File: config.mk
export PLATFORM = ihp-sg13g2
export DESIGN_NAME = ms_slave_regfile
export DESIGN_NICKNAME = d
export VERILOG_FILES = /design/src/rtl/ms_slave_regfile.sv
export SDC_FILE = /design/constraint.sdc
export NUM_CORES = 1
export LEC_CHECK = 0
export ABC_AREA = 1
export BUFFER_PORTS_ARGS = -buffer_cell sg13g2_buf_2
export CORE_MARGIN = 20
export CORE_UTILIZATION = 40
export CTS_BUF_LIST = sg13g2_buf_16
export DETAILED_ROUTE_END_ITERATION = 7
export PLACE_DENSITY = 0.58
export SLEW_MARGIN = 20
export SYNTH_ARGS = -nofsm -noshare
export SYNTH_HDL_FRONTEND = slang
export SYNTH_SLANG_ARGS = --single-unit
File: constraint.sdc
create_clock -name clk -period 4.3 [get_ports clk]
set_clock_uncertainty 0.15 [all_clocks]
set_input_delay 1.29 -clock clk [delete_from_list [all_inputs] [get_ports clk]]
set_output_delay 1.29 -clock clk [all_outputs]
set_load 0.005 [all_outputs]
File: src/rtl/ms_slave_regfile.sv
// Parametrised register-file slave: N registers with byte-lane writes, registered reads,
// a range of slow registers that insert wait states, and out-of-range error pulses.
module ms_slave_regfile #(
    parameter int DATA_W      = 8,
    parameter int ADDR_W      = 4,
    parameter int NUM_REGS    = 8,
    parameter int SLOW_BASE   = 6,
    parameter int WAIT_CYCLES = 2
) (
    input  logic                         clk,
    input  logic                         rst,
    input  logic                         valid,
    input  logic                         wr,
    input  logic [ADDR_W-1:0]            addr,
    input  logic [DATA_W-1:0]            data,
    input  logic [DATA_W/8-1:0]          wstrb,
    output logic                         sready,
    output logic [DATA_W-1:0]            rdata,
    output logic                         rvalid,
    output logic                         err,
    output logic [NUM_REGS*DATA_W-1:0]   regs_o
);

    localparam int NUM_BYTES = DATA_W / 8;
    localparam int IDX_W     = (NUM_REGS > 1) ? $clog2(NUM_REGS) : 1;
    localparam int CNT_W     = (WAIT_CYCLES > 1) ? $clog2(WAIT_CYCLES) : 1;
    localparam bit HAS_WAIT  = (WAIT_CYCLES != 0);
    localparam logic [CNT_W-1:0] CNT_LOAD = CNT_W'((WAIT_CYCLES > 0) ? WAIT_CYCLES - 1 : 0);

    typedef enum logic {
        S_IDLE,
        S_WAIT
    } state_t;

    state_t             state;
    logic [CNT_W-1:0]   cnt;
    logic [DATA_W-1:0]  regs [NUM_REGS];

    logic [31:0]        addr_ext;
    logic [IDX_W-1:0]   idx;
    logic               in_range;
    logic               is_slow;
    logic               fire;

    assign addr_ext = 32'(addr);
    assign idx      = IDX_W'(addr);
    assign in_range = (addr_ext < 32'(NUM_REGS));
    // Out-of-range addresses are never slow, so they always complete in IDLE.
    assign is_slow  = HAS_WAIT && in_range && (addr_ext >= 32'(SLOW_BASE));

    // NOTE: every signal assigned in always_comb gets a default first so no latch is inferred.
    always_comb begin
        sready = 1'b1;
        case (state)
            S_IDLE: sready = !(valid && is_slow);
            S_WAIT: sready = (cnt == '0);
            default: sready = 1'b1;
        endcase
    end

    assign fire = valid && sready;

    // NOTE: sequential state uses non-blocking assignments so all flops update together at the edge.
    always_ff @(posedge clk) begin
        if (rst) begin
            state <= S_IDLE;
            cnt   <= '0;
        end else begin
            case (state)
                S_IDLE: begin
                    if (valid && is_slow) begin
                        cnt   <= CNT_LOAD;
                        state <= S_WAIT;
                    end
                end
                S_WAIT: begin
                    // Dropping valid mid-wait abandons the access; completion happens via fire.
                    if (!valid || cnt == '0) begin
                        state <= S_IDLE;
                    end else begin
                        cnt <= cnt - 1'b1;
                    end
                end
                default: state <= S_IDLE;
            endcase
        end
    end

    // NOTE: the register array is reset because downstream logic consumes regs_o directly.
    always_ff @(posedge clk) begin
        if (rst) begin
            for (int i = 0; i < NUM_REGS; i++) begin
                regs[i] <= '0;
            end
            rdata  <= '0;
            rvalid <= 1'b0;
            err    <= 1'b0;
        end else begin
            rvalid <= fire && !wr;
            err    <= fire && !in_range;
            if (fire && !wr) begin
                rdata <= in_range ? regs[idx] : '0;
            end
            if (fire && wr && in_range) begin
                for (int b = 0; b < NUM_BYTES; b++) begin
                    if (wstrb[b]) begin
                        regs[idx][b*8 +: 8] <= data[b*8 +: 8];
                    end
                end
            end
        end
    end

    for (genvar i = 0; i < NUM_REGS; i++) begin : g_regs_o
        assign regs_o[i*DATA_W +: DATA_W] = regs[i];
    end

endmodule
; ---- Word-level counts from Yosys, hierarchy flattened
; Memories as Yosys holds them, arrays and structs flattened.
; Index checks and enable logic that the tools add are counted.
[op_classes]
add_sub_neg = 1
magnitude_cmp = 2
n_eq_ne = 2
mux = 17
n_bitwise = 2
reduce_logical = 14
[ops]
columns = op, count
row1 = $mux 8, 2
row2 = $mux 1, 11
row3 = $reduce_or 8->1, 1
row4 = $logic_and 1x1->1, 7
row5 = $pmux 1 s2, 3
row6 = $ge 4x3->1 const B, 1
row7 = $logic_not 1->1, 4
row8 = $lt 4x4->1 const B, 1
row9 = $ne 2x2->1 const B, 2
row10 = $mux 3, 1
row11 = $not 1->1, 2
row12 = $reduce_and 2->1, 1
row13 = $logic_or 1x1->1, 1
row14 = $sub 1x1->1 const B, 1
[word_totals]
ff_bits = 12
ram_bits = 64
in_bits = 17
out_inout_bits = 75
word_cells = 44
mem_count = 1
[mem_list]
columns = name, depth, width, read_ports, rd_ports_with_merged_regs, write_ports, line
row1 = regs, 8, 8, 9, 0, 8, 37  ; logic [DATA_W-1:0] regs [NUM_REGS];

; ---- Depth between registers and ports, before layout
; Gate-level depths: netlist of run 1.
[logic_depth]
depth_word = 13
mapped_depth = 11
mapped_depth_nobuf = 9

; ---- Least setup slack after synthesis of run 1
; Ideal clock, no wire load.
[synth_path]
path_type = input to output
start = input port addr[2]
end = output port sready
arrival_time_ps = 1617
required_time_ps = 2860
path_slack_ps = 1243
path_stages = 5
n_path_buf = 1
cell_sequence = buf_8 nand2_2 nor2b_2 nand2_2 and2_1
[synth_between]
elab_chain_len = 5
word_cells_on_any_way = 6
cone_classes = 2 x order compare / 1 x mux / 3 x reduce/logical
[synth_lines]
columns = element, line
row1 = from (decl), 14  ; input logic [ADDR_W-1:0] addr,
row2 = $lt 4x4->1 / $ge 4x3->1 (equally long branches), "47, 49"
row3 = $logic_and 1x1->1 (*), 49  ; assign is_slow = HAS_WAIT && in_range && (addr_ext >= 32'(SLOW_BASE));
row4 = $logic_and 1x1->1 (*), 55  ; S_IDLE: sready = !(valid && is_slow);
row5 = $logic_not 1->1 (*), 55
row6 = $pmux 1 s2 (*), 54  ; case (state)
row7 = to (decl), 17  ; output logic sready,
; Every way passes the cells marked *; elsewhere a longest branch is shown, timed or not.

; ---- Worst setup path after layout of run 1
; Same ends and word-level chain as after synthesis.

==> flow_metrics.tcl, run 1 <==
set metrics [dict create \
    critical_path.reg2reg.endpoint "regs[2][0]" \
    worstHoldPathType "flip-flop to flip-flop" \
    placer_s_final_routability_congestion_estimate 0.530 \
    floorplan.die_area_sq_um 29800 \
    cts.reportedPaths.clkPinSlew_ns 0.02 \
    cp-start-kind "input port" \
    n_fill_cell 1021 \
    cts_tree "built" \
    clkLatencyLatePin_ns 0.21 \
    hold_path_end "cnt" \
    final_period_minus_worst_setup_slack_ns 3.29 \
    area_taken_by_flip_flops_and_latches_sq_um 3720 \
    multi_input_comb_area_sq_um 2990 \
    grt_setup_unrepaired "no" \
    vias_after_detailed_routing 3497 \
    metal4_wirelength_um 177 \
    grt_pass1_vias 3764 \
    grt_first_pass_wirelength_mm 26.3 \
    ff2ff_path_depth 9 \
    timing.critical_path.fanout_max 8 \
    critical_path.reg2reg.startpoint "state" \
    synth.ff_latch_count 76 \
    number_of_setup_violations_in_the_final_report 0 \
    drt_first_iter_violations 183 \
    maxSlewHeadroom_pct 85.8 \
    routed-wl-metal3_mm 7.97 \
    pin_count_of_the_biggest_net_entering_global_routing 17 \
    drv.max_cap_violation_count 0 \
    mappedNetlistArea_sq_um 7050 \
    cts-buffers-inserted 17 \
    worst-r2r-setup-slack_ns 2.77 \
    drcViolationCount 0 \
    maxClockFrequency_mhz 304 \
    worst_slew_pin_slew_ns 0.355 \
    cts.root.buffer_cell "sg13g2_buf_16" \
    layout_worst_path_cycle_share_pct 76.6 \
    drt_first_pass_iters 4 \
    synth_cell_types 20 \
    worst_path_class_setup "input port to output pin" \
    area_growth_syn_to_layout_pct 30.7 \
    timing.critical_path.slowest_cell_delay_ns 0.12 \
    critical_path.cell_chain "buf_2 -> nand2_2 -> nor2b_2 -> nand2_2 -> and2_1 -> buf_2" \
    setup_ws_ns 1.01 \
    violated_checks "fanout limit" \
    run_status "complete, but fails checks" \
    grt_overflow_total 0 \
    track_usage_pct 8.24 \
    drv_fanout 1 \
    cts.sinks 76 \
    finalMaxSlewViolations 0 \
    wl_mm 17.5 \
    place.detailed.hpwl_mm 13.7 \
    synth_sequential_area_ratio_pct 52.8 \
    initial_utilization_pct 41.4 \
    layout.nets 693 \
    worst-endpoint-required_ns 2.86 \
    h-tree-depth 4 \
    drive_above_1_share_pct 20.2 \
    layout_commonest_cell "sg13g2_nand2_1" \
    layout_common_cells "sg13g2_nand2_1, sg13g2_buf_2, sg13g2_nand3_1" \
    ys_warn_count 1 \
    worst_hold_startpoint "cnt" \
    antenna_cells_inserted 0 \
    power_density_nw_per_um2 198 \
    critPathCaptureType "output pin" \
    timing_hold_violations_final 0 \
    holdBufCountCts 0 \
    place.port_buffers 91 \
    metal2_wirelength_mm 9.31 \
    nWellTaps 0 \
    power.static_leakage_nw 528 \
    hold_path_depth 2 \
    syn-instance-count 479 \
    max-vdd-ir-drop_mv 4.28 \
    place_ws_ns 0.987 \
    pin_count 92 \
    design_power_total_mw 1.82 \
    placement_rows 34 \
    antenna_found_initial 0 \
    route.antenna.remaining_nets 0 \
    final.setup.tns_ns 0 \
    die_x_um 173 \
    postCtsResizedCells 0 \
    syn_area_per_cell_sq_um 14.7 \
    cts.repair_timing.setup_buffer_count 0 \
    core_area_sq_um 17000 \
    worstPathArrival_ns 1.85 \
    fp.dieH_um 173 \
    drt-vias-per-instance 5.16 \
    routedWlPerCell_um 25.7 \
    cts_buffer_depth 2 \
    critical_path.slowest_cell "sg13g2_buf_2" \
]
-- cells in the mapped netlist --
master	count	area (sq um)
sg13g2_a21oi_1	9	81.6
sg13g2_nand2_1	234	1700
sg13g2_nand2b_1	1	9.07
sg13g2_nor2b_2	1	12.7
sg13g2_buf_1	10	72.6
sg13g2_nand2_2	10	109
sg13g2_and2_1	1	9.07
sg13g2_inv_1	6	32.7
sg13g2_dfrbpq_1	76	3720
sg13g2_tiehi	1	7.26
sg13g2_nor3_2	6	98.0
sg13g2_buf_16	1	45.4
sg13g2_nand3_1	83	753
sg13g2_nand4_1	1	10.9
sg13g2_buf_8	3	70.8
sg13g2_inv_4	8	87.1
sg13g2_nor2_2	3	32.7
sg13g2_inv_8	1	18.1
sg13g2_nor3_1	2	18.1
sg13g2_nor2_1	22	160
-- final cells by class --
cell class | count | area share, %
clock buffers | 17 | 8.37
clock inverters | 4 | 0.236
inverters | 15 | 1.50
multi-input cells | 373 | 32.5
flip-flops and latches | 76 | 40.4
tie cells | 76 | 5.99
repair buffers | 117 | 11.0
-- sequential cells by signal (all words and copies together) (netlist names) --
register,cells
rvalid,1
cnt,1
regs,64
state,1
rdata,8
err,1
-- metal layers --
| metal | share of wire, % | track usage [%] | vias to the layer above |
|---|---|---|---|
| Metal5 | 0 | 0 | - |
| Metal4 | 1.0 | 0 | 0 |
| Metal3 | 46 | 13.4 | 33 |
| Metal2 | 53 | 20.3 | 1538 |
| Metal1 | - | - | 1926 |
-- stage by stage --
stage          instances  util (%)  hold WS (ns)  cell area (sq um)
2_1_floorplan        554         -         0.129               7590
3_3_place_gp         657      49.4         0.143               8420
3_5_place_dp         657      49.4         0.142               8420
4_1_cts              678      54.1         0.150               9210
5_1_grt              678      54.1         0.166               9210
6_report             678      54.1         0.151               9210
-- worst max path at each step --
stage | startpoint | to | slack [ns]
floorplan | addr[2] | sready | 1.24
global placement | addr[2] | sready | 1.01
detailed placement | addr[2] | sready | 0.99
CTS | addr[2] | sready | 0.99
global route | addr[2] | sready | 0.93
finish | addr[2] | sready | 1.01
-- critical path: cells and delay by family --
kind / cells / cell delay (ns)
AND/OR/NAND/NOR: 4 / 0.35
buffers and inverters: 2 / 0.20
-- where the power goes --
part / internal [mW] / total, mW / switching [mW]
Combinational: 0.0117 / 0.0517 / 0.0400
Clock: 0.572 / 0.806 / 0.234
Sequential: 0.963 / 0.964 / 0.00153
Total: 1.55 / 1.82 / 0.275
-- kinds of logic (layout without fill, tap and decap cells) --
family          count (synthesis)  after routing  synth area share [%]
buf+inv                        29            153                  4.63
other cells                     1             76                 0.103
simple gates                  364            364                  41.3
compound gates                  9              9                  1.16
flops                          76             76                  52.8
Note: power is estimated with default switching activity, not from simulation.
==> run 2: changes to the inputs <==
--- a/config.mk
+++ b/config.mk
@@ -5,7 +5,7 @@
 export SDC_FILE = /design/constraint.sdc
 export NUM_CORES = 1
 export LEC_CHECK = 0
-export ABC_AREA = 1
+export ABC_AREA = 0
 export BUFFER_PORTS_ARGS = -buffer_cell sg13g2_buf_2
 export CORE_MARGIN = 20
 export CORE_UTILIZATION = 40
==> constraint.sdc (replaced) <==
create_clock -name clk -period 3.3 [get_ports clk]
set_clock_uncertainty 0.15 [all_clocks]
set_input_delay 0.99 -clock clk [delete_from_list [all_inputs] [get_ports clk]]
set_output_delay 0.99 -clock clk [all_outputs]
set_load 0.005 [all_outputs]
==> run 2 against run 1 <==
  * The flow still finishes with violations (fanout limit)
  * First-iteration DRC count is 33% lower
  * Register-to-register slack worse by 1.3 ns
  * Global-route usage fell by 0.72 points
  * Largest cell class unchanged
  * Largest power group unchanged
==> flow_metrics.tcl, run 2 <==
set metrics [dict create \
    final_core_utilization_pct 54.2 \
    drive_above_1_share_pct 20.0 \
    routedWlPerCell_um 29.5 \
    cts_buffer_depth 2 \
    worst_slew_pin_slew_ns 0.487 \
    power.static_leakage_nw 539 \
    fp.dieH_um 173 \
    max-vdd-ir-drop_mv 1.66 \
    synth_top_cells_by_area "sg13g2_dfrbpq_1, sg13g2_mux2_1, sg13g2_nor2b_1" \
    grt_overflow_total 0 \
    final_period_minus_worst_setup_slack_ns 2.73 \
    finalMaxSlewViolations 0 \
    nWellTaps 0 \
    power_density_nw_per_um2 259 \
    cts.sinks 76 \
    worst_path_class_setup "input port to output pin" \
    initial_utilization_pct 41.5 \
    maxClockFrequency_mhz 366 \
    timing.critical_path.fanout_max 8 \
    yosys.area.top_type "sg13g2_dfrbpq_1" \
    wl_mm 16.2 \
    place.detailed.hpwl_mm 12.7 \
    setup_ws_ns 0.570 \
    violated_checks "fanout limit" \
    grt_pass1_vias 3305 \
    final-instance-count-excl-fill 550 \
    drt-vias-per-instance 5.48 \
    cts.reportedPaths.clkPinSlew_ns 0.02 \
    layout_commonest_cell "sg13g2_buf_2" \
    pin_count 92 \
    h-tree-depth 4 \
    worstPathArrival_ns 1.59 \
    cp-start-kind "input port" \
    worst-endpoint-required_ns 2.16 \
    routed-wl-metal3_mm 7.67 \
    postCtsResizedCells 0 \
    placement_rows 34 \
    drt_first_pass_iters 4 \
    largest_register_ff_count 64 \
    n_fill_cell 962 \
    syn_area_per_cell_sq_um 19.8 \
    cts_tree "built" \
    grt_setup_unrepaired "no" \
    cts.repair_timing.setup_buffer_count 0 \
    biggest_registers_after_layout "regs x64, rdata x8" \
    area_growth_syn_to_layout_pct 30.7 \
    track_usage_pct 7.52 \
    drv.max_cap_violation_count 0 \
    route.antenna.remaining_nets 0 \
    mappedNetlistArea_sq_um 7060 \
    placer_s_final_routability_congestion_estimate 0.526 \
    synth.ff_latch_count 76 \
    place_ws_ns 0.554 \
    synth_cell_types 23 \
    drv_fanout 1 \
    layout_worst_path_cycle_share_pct 82.7 \
    most_flop_heavy_register "regs" \
    synth_sequential_area_ratio_pct 52.8 \
    final.setup.tns_ns 0 \
    synth_most_common_cell "sg13g2_mux2_1" \
    place.port_buffers 91 \
    die_x_um 173 \
    core_area_sq_um 17000 \
    cts.root.buffer_cell "sg13g2_buf_16" \
    drt_first_iter_violations 123 \
    vias_after_detailed_routing 3013 \
    run_status "complete, but fails checks" \
    layout.nets 565 \
    metal4_wirelength_um 351 \
    critPathCaptureType "output pin" \
    grt_first_pass_wirelength_mm 24.5 \
    ys_warn_count 1 \
    metal2_wirelength_mm 8.20 \
    post-place-cells 529 \
    synth_ff_type "sg13g2_dfrbpq_1" \
    drcViolationCount 0 \
    worstHoldPathType "flip-flop to flip-flop" \
    antenna_found_initial 0 \
    pin_count_of_the_biggest_net_entering_global_routing 17 \
    layout_common_cells "sg13g2_buf_2, sg13g2_mux2_1, sg13g2_dfrbpq_1, sg13g2_tiehi, sg13g2_nor2b_1" \
    cts-buffers-inserted 17 \
    maxSlewHeadroom_pct 80.6 \
    synth.top_cell.area_share_pct 52.8 \
    antenna_cells_inserted 0 \
    timing_hold_violations_final 0 \
    syn-instance-count 357 \
    holdBufCountCts 0 \
    clkLatencyLatePin_ns 0.21 \
    number_of_setup_violations_in_the_final_report 0 \
    synthTopCellsByCount "sg13g2_mux2_1, sg13g2_dfrbpq_1, sg13g2_nor2b_1" \
    floorplan.die_area_sq_um 29900 \
]
-- run 2: cell count changes in the layout (fill, tap and decap cells not counted), sizes merged, moves of 11 or more --
cell    delta
nand2    -235
a221oi    +11
mux2      +77
nor2b     +73
nand3     -74
nor2      -12
a22oi     +12
-- run 2: critical path, cell delays in order --
cell	delay, ns
sg13g2_buf_2	0.10
sg13g2_and2_2	0.14
sg13g2_nand3_1	0.12
sg13g2_nor2_1	0.07
sg13g2_a21oi_1	0.06
sg13g2_buf_2	0.10
-- run 2: power by group --
| group | internal, mW | total, mW | switching (mW) |
|---|---|---|---|
| registers | 1.26 | 1.26 | 0.00237 |
| logic | 0.0278 | 0.0836 | 0.0557 |
| clock network | 0.745 | 1.05 | 0.307 |
-- run 2: worst paths after layout --
check	endpoint	from	depth (start not counted)	slack, ns
max reg2reg	regs[1][0]	state	6	1.45
min reg2reg	rdata[4]	rdata[4]	2	0.15
min	rdata[4]	rdata[4]	2	0.15
max	sready	addr[1]	6	0.57
-- run 2: through the flow --
step           area [sq um]  hold WS (ns)  total power [mW]
4_1_cts                9230         0.150              2.41
2_1_floorplan          7600         0.131              1.32
6_report               9230         0.148              2.39
5_1_grt                9230         0.173              2.46
3_3_place_gp           8440         0.137              1.35
3_5_place_dp           8440         0.144              1.35
-- run 2: cells by family (layout without fill, tap and decap cells) --
| group | Yosys count | in the layout | share of synthesized area, % |
|---|---|---|---|
| buf+inv | 32 | 150 | 3.68 |
| simple gates | 125 | 125 | 15.8 |
| other cells | 1 | 76 | 0.103 |
| flops | 76 | 76 | 52.8 |
| mux | 79 | 79 | 20.9 |
| compound gates | 44 | 44 | 6.81 |
-- run 2: area by class of cell --
class                   count  area, sq um  area share [%]
multi-input cells         248         3070            33.2
clock buffers              17          771            8.36
clock inverters             4         21.8           0.236
flip-flops and latches     76         3720            40.3
tie cells                  76          552            5.98
repair buffers            123         1060            11.5
inverters                   6         32.7           0.354
-- run 2: routing by layer --
| layer | global-route usage (%) | up-vias | share of wire (%) |
|---|---|---|---|
| Metal5 | 0 | - | 0 |
| Metal4 | 0 | 0 | 2.2 |
| Metal3 | 12.6 | 53 | 47 |
| Metal2 | 18.1 | 1337 | 51 |
| Metal1 | - | 1623 | - |
==> run 3: changes to the inputs <==
==> constraint.sdc (replaced) <==
create_clock -name clk -period 2.57 [get_ports clk]
set_clock_uncertainty 0.15 [all_clocks]
set_input_delay 0.771 -clock clk [delete_from_list [all_inputs] [get_ports clk]]
set_output_delay 0.771 -clock clk [all_outputs]
set_load 0.005 [all_outputs]
==> run 3 against run 2 <==
  * The flow still finishes with violations (fanout limit)
  * First-iteration DRC count is 1.6% higher
  * Cell count is 0.73% higher
  * Via count is 0.33% higher
  * Setup slack worse by 0.32 ns
  * Global-route usage is 0.13 points lower
  * Sequential share of layout area is 0.20 points lower
  * Register-to-register slack worse by 0.42 ns
  * Critical endpoint unchanged
  * Largest power group unchanged
==> flow_metrics.tcl, run 3 (synthesis gave the netlist of run 2 again) <==
set metrics [dict create \
    metal4_wirelength_um 153 \
    wl_mm 16.0 \
    clkLatencyLatePin_ns 0.21 \
    cts.sinks 76 \
    routedWlPerCell_um 28.9 \
    placer_s_final_routability_congestion_estimate 0.529 \
    cts_tree "built" \
    power.static_leakage_nw 539 \
    antenna_found_initial 0 \
    metal2_wirelength_mm 8.35 \
    worst_slew_pin_slew_ns 0.370 \
    drt_first_pass_iters 4 \
    run_status "complete, but fails checks" \
    critPathCaptureType "output pin" \
    cp-start-kind "input port" \
    drive_above_1_share_pct 20.4 \
    drcViolationCount 0 \
    nWellTaps 0 \
    final.setup.tns_ns 0 \
    cts.reportedPaths.clkPinSlew_ns 0.02 \
    cts.root.buffer_cell "sg13g2_buf_16" \
    final_core_utilization_pct 54.5 \
    drt_first_iter_violations 125 \
    h-tree-depth 4 \
    die_x_um 173 \
    initial_utilization_pct 41.5 \
    grt_setup_unrepaired "no" \
    maxClockFrequency_mhz 430 \
    layout.nets 569 \
    floorplan.die_area_sq_um 29900 \
    route.top_layer_used "Metal4" \
    timing.critical_path.fanout_max 8 \
    cts-buffers-inserted 17 \
    max-vdd-ir-drop_mv 7.21 \
    timing_hold_violations_final 0 \
    layout_worst_path_cycle_share_pct 90.4 \
    worst_path_class_setup "input port to output pin" \
    antenna_cells_inserted 0 \
    fp.dieH_um 173 \
    track_usage_pct 7.39 \
    worstPathArrival_ns 1.40 \
    worst-endpoint-required_ns 1.65 \
    fin_area_sq_um 9270 \
    drv.max_cap_violation_count 0 \
    hold_ws_ns 0.145 \
    largest_register_ff_count 64 \
    pin_count 92 \
    holdBufCountCts 0 \
    postCtsResizedCells 0 \
    finalMaxSlewViolations 0 \
    layout_commonest_cell "sg13g2_buf_2" \
    violated_checks "fanout limit" \
    cts_buffer_depth 2 \
    route.antenna.remaining_nets 0 \
    place.detailed.hpwl_mm 12.6 \
    drt-vias-per-instance 5.46 \
    n_fill_cell 956 \
    vias_after_detailed_routing 3023 \
    layout_common_cells "sg13g2_buf_2, sg13g2_mux2_1, sg13g2_dfrbpq_1, sg13g2_tiehi, sg13g2_nor2b_1" \
    maxSlewHeadroom_pct 85.2 \
    worstHoldPathType "flip-flop to flip-flop" \
    grt_first_pass_wirelength_mm 24.3 \
    area_growth_syn_to_layout_pct 31.4 \
    most_flop_heavy_register "regs" \
    biggest_registers_after_layout "regs x64, rdata x8" \
    grt_overflow_total 0 \
    number_of_setup_violations_in_the_final_report 0 \
    final_period_minus_worst_setup_slack_ns 2.32 \
    grt_pass1_vias 3318 \
    placed_area_sq_um 8480 \
    place.port_buffers 91 \
    pin_count_of_the_biggest_net_entering_global_routing 17 \
    routed-wl-metal3_mm 7.52 \
    placement_rows 34 \
    cts.repair_timing.setup_buffer_count 0 \
    core_area_sq_um 17000 \
    power_density_nw_per_um2 331 \
    design_power_total_mw 3.07 \
    drv_fanout 1 \
]
[run 3: changes by cell type in the layout (fill, tap and decap cells not counted)]
cell,change
sg13g2_buf_4,+2
sg13g2_buf_1,+1
sg13g2_buf_2,+1
[run 3: cell type report]
cell class	instances	area (sq um)	area share [%]
Sequential cell	76	3720	40.1
Multi-Input combinational cell	248	3070	33.1
Timing Repair Buffer	127	1100	11.9
Clock buffer	17	771	8.32
Tie cell	76	552	5.95
Inverter	6	32.7	0.352
Clock inverter	4	21.8	0.235
[run 3: worst max-delay path, cell delays in order]
cell and delay, ns:
sg13g2_buf_2 0.12, sg13g2_and2_2 0.16, sg13g2_nand3_1 0.11, sg13g2_nor2_1 0.09
sg13g2_a21oi_1 0.06, sg13g2_buf_2 0.10
[run 3: final timing paths]
kind             from    endpoint  slack, ns  cells after the start
min reg2reg  rdata[4]    rdata[4]       0.15                      2
max reg2reg     state  regs[6][4]       1.03                      6
max           addr[1]      sready       0.25                      6
min          rdata[4]    rdata[4]       0.15                      2
[run 3: stage by stage]
stage / instances / setup WS, ns
after global placement: 533 / 0.269
final: 554 / 0.246
after detailed placement: 533 / 0.241
after CTS: 554 / 0.239
after global routing: 554 / 0.193
after floorplan: 432 / 0.568
[run 3: power by group]
group,total [mW],switching [mW],internal [mW]
Sequential,1.62,0.00308,1.61
Clock,1.35,0.388,0.957
Combinational,0.108,0.0708,0.0367
Total,3.07,0.462,2.61
[run 3: metal layers]
metal   vias up  track usage (%)
Metal5        -                0
Metal4        0                0
Metal1     1634                -
Metal3       24             12.3
Metal2     1365             17.8
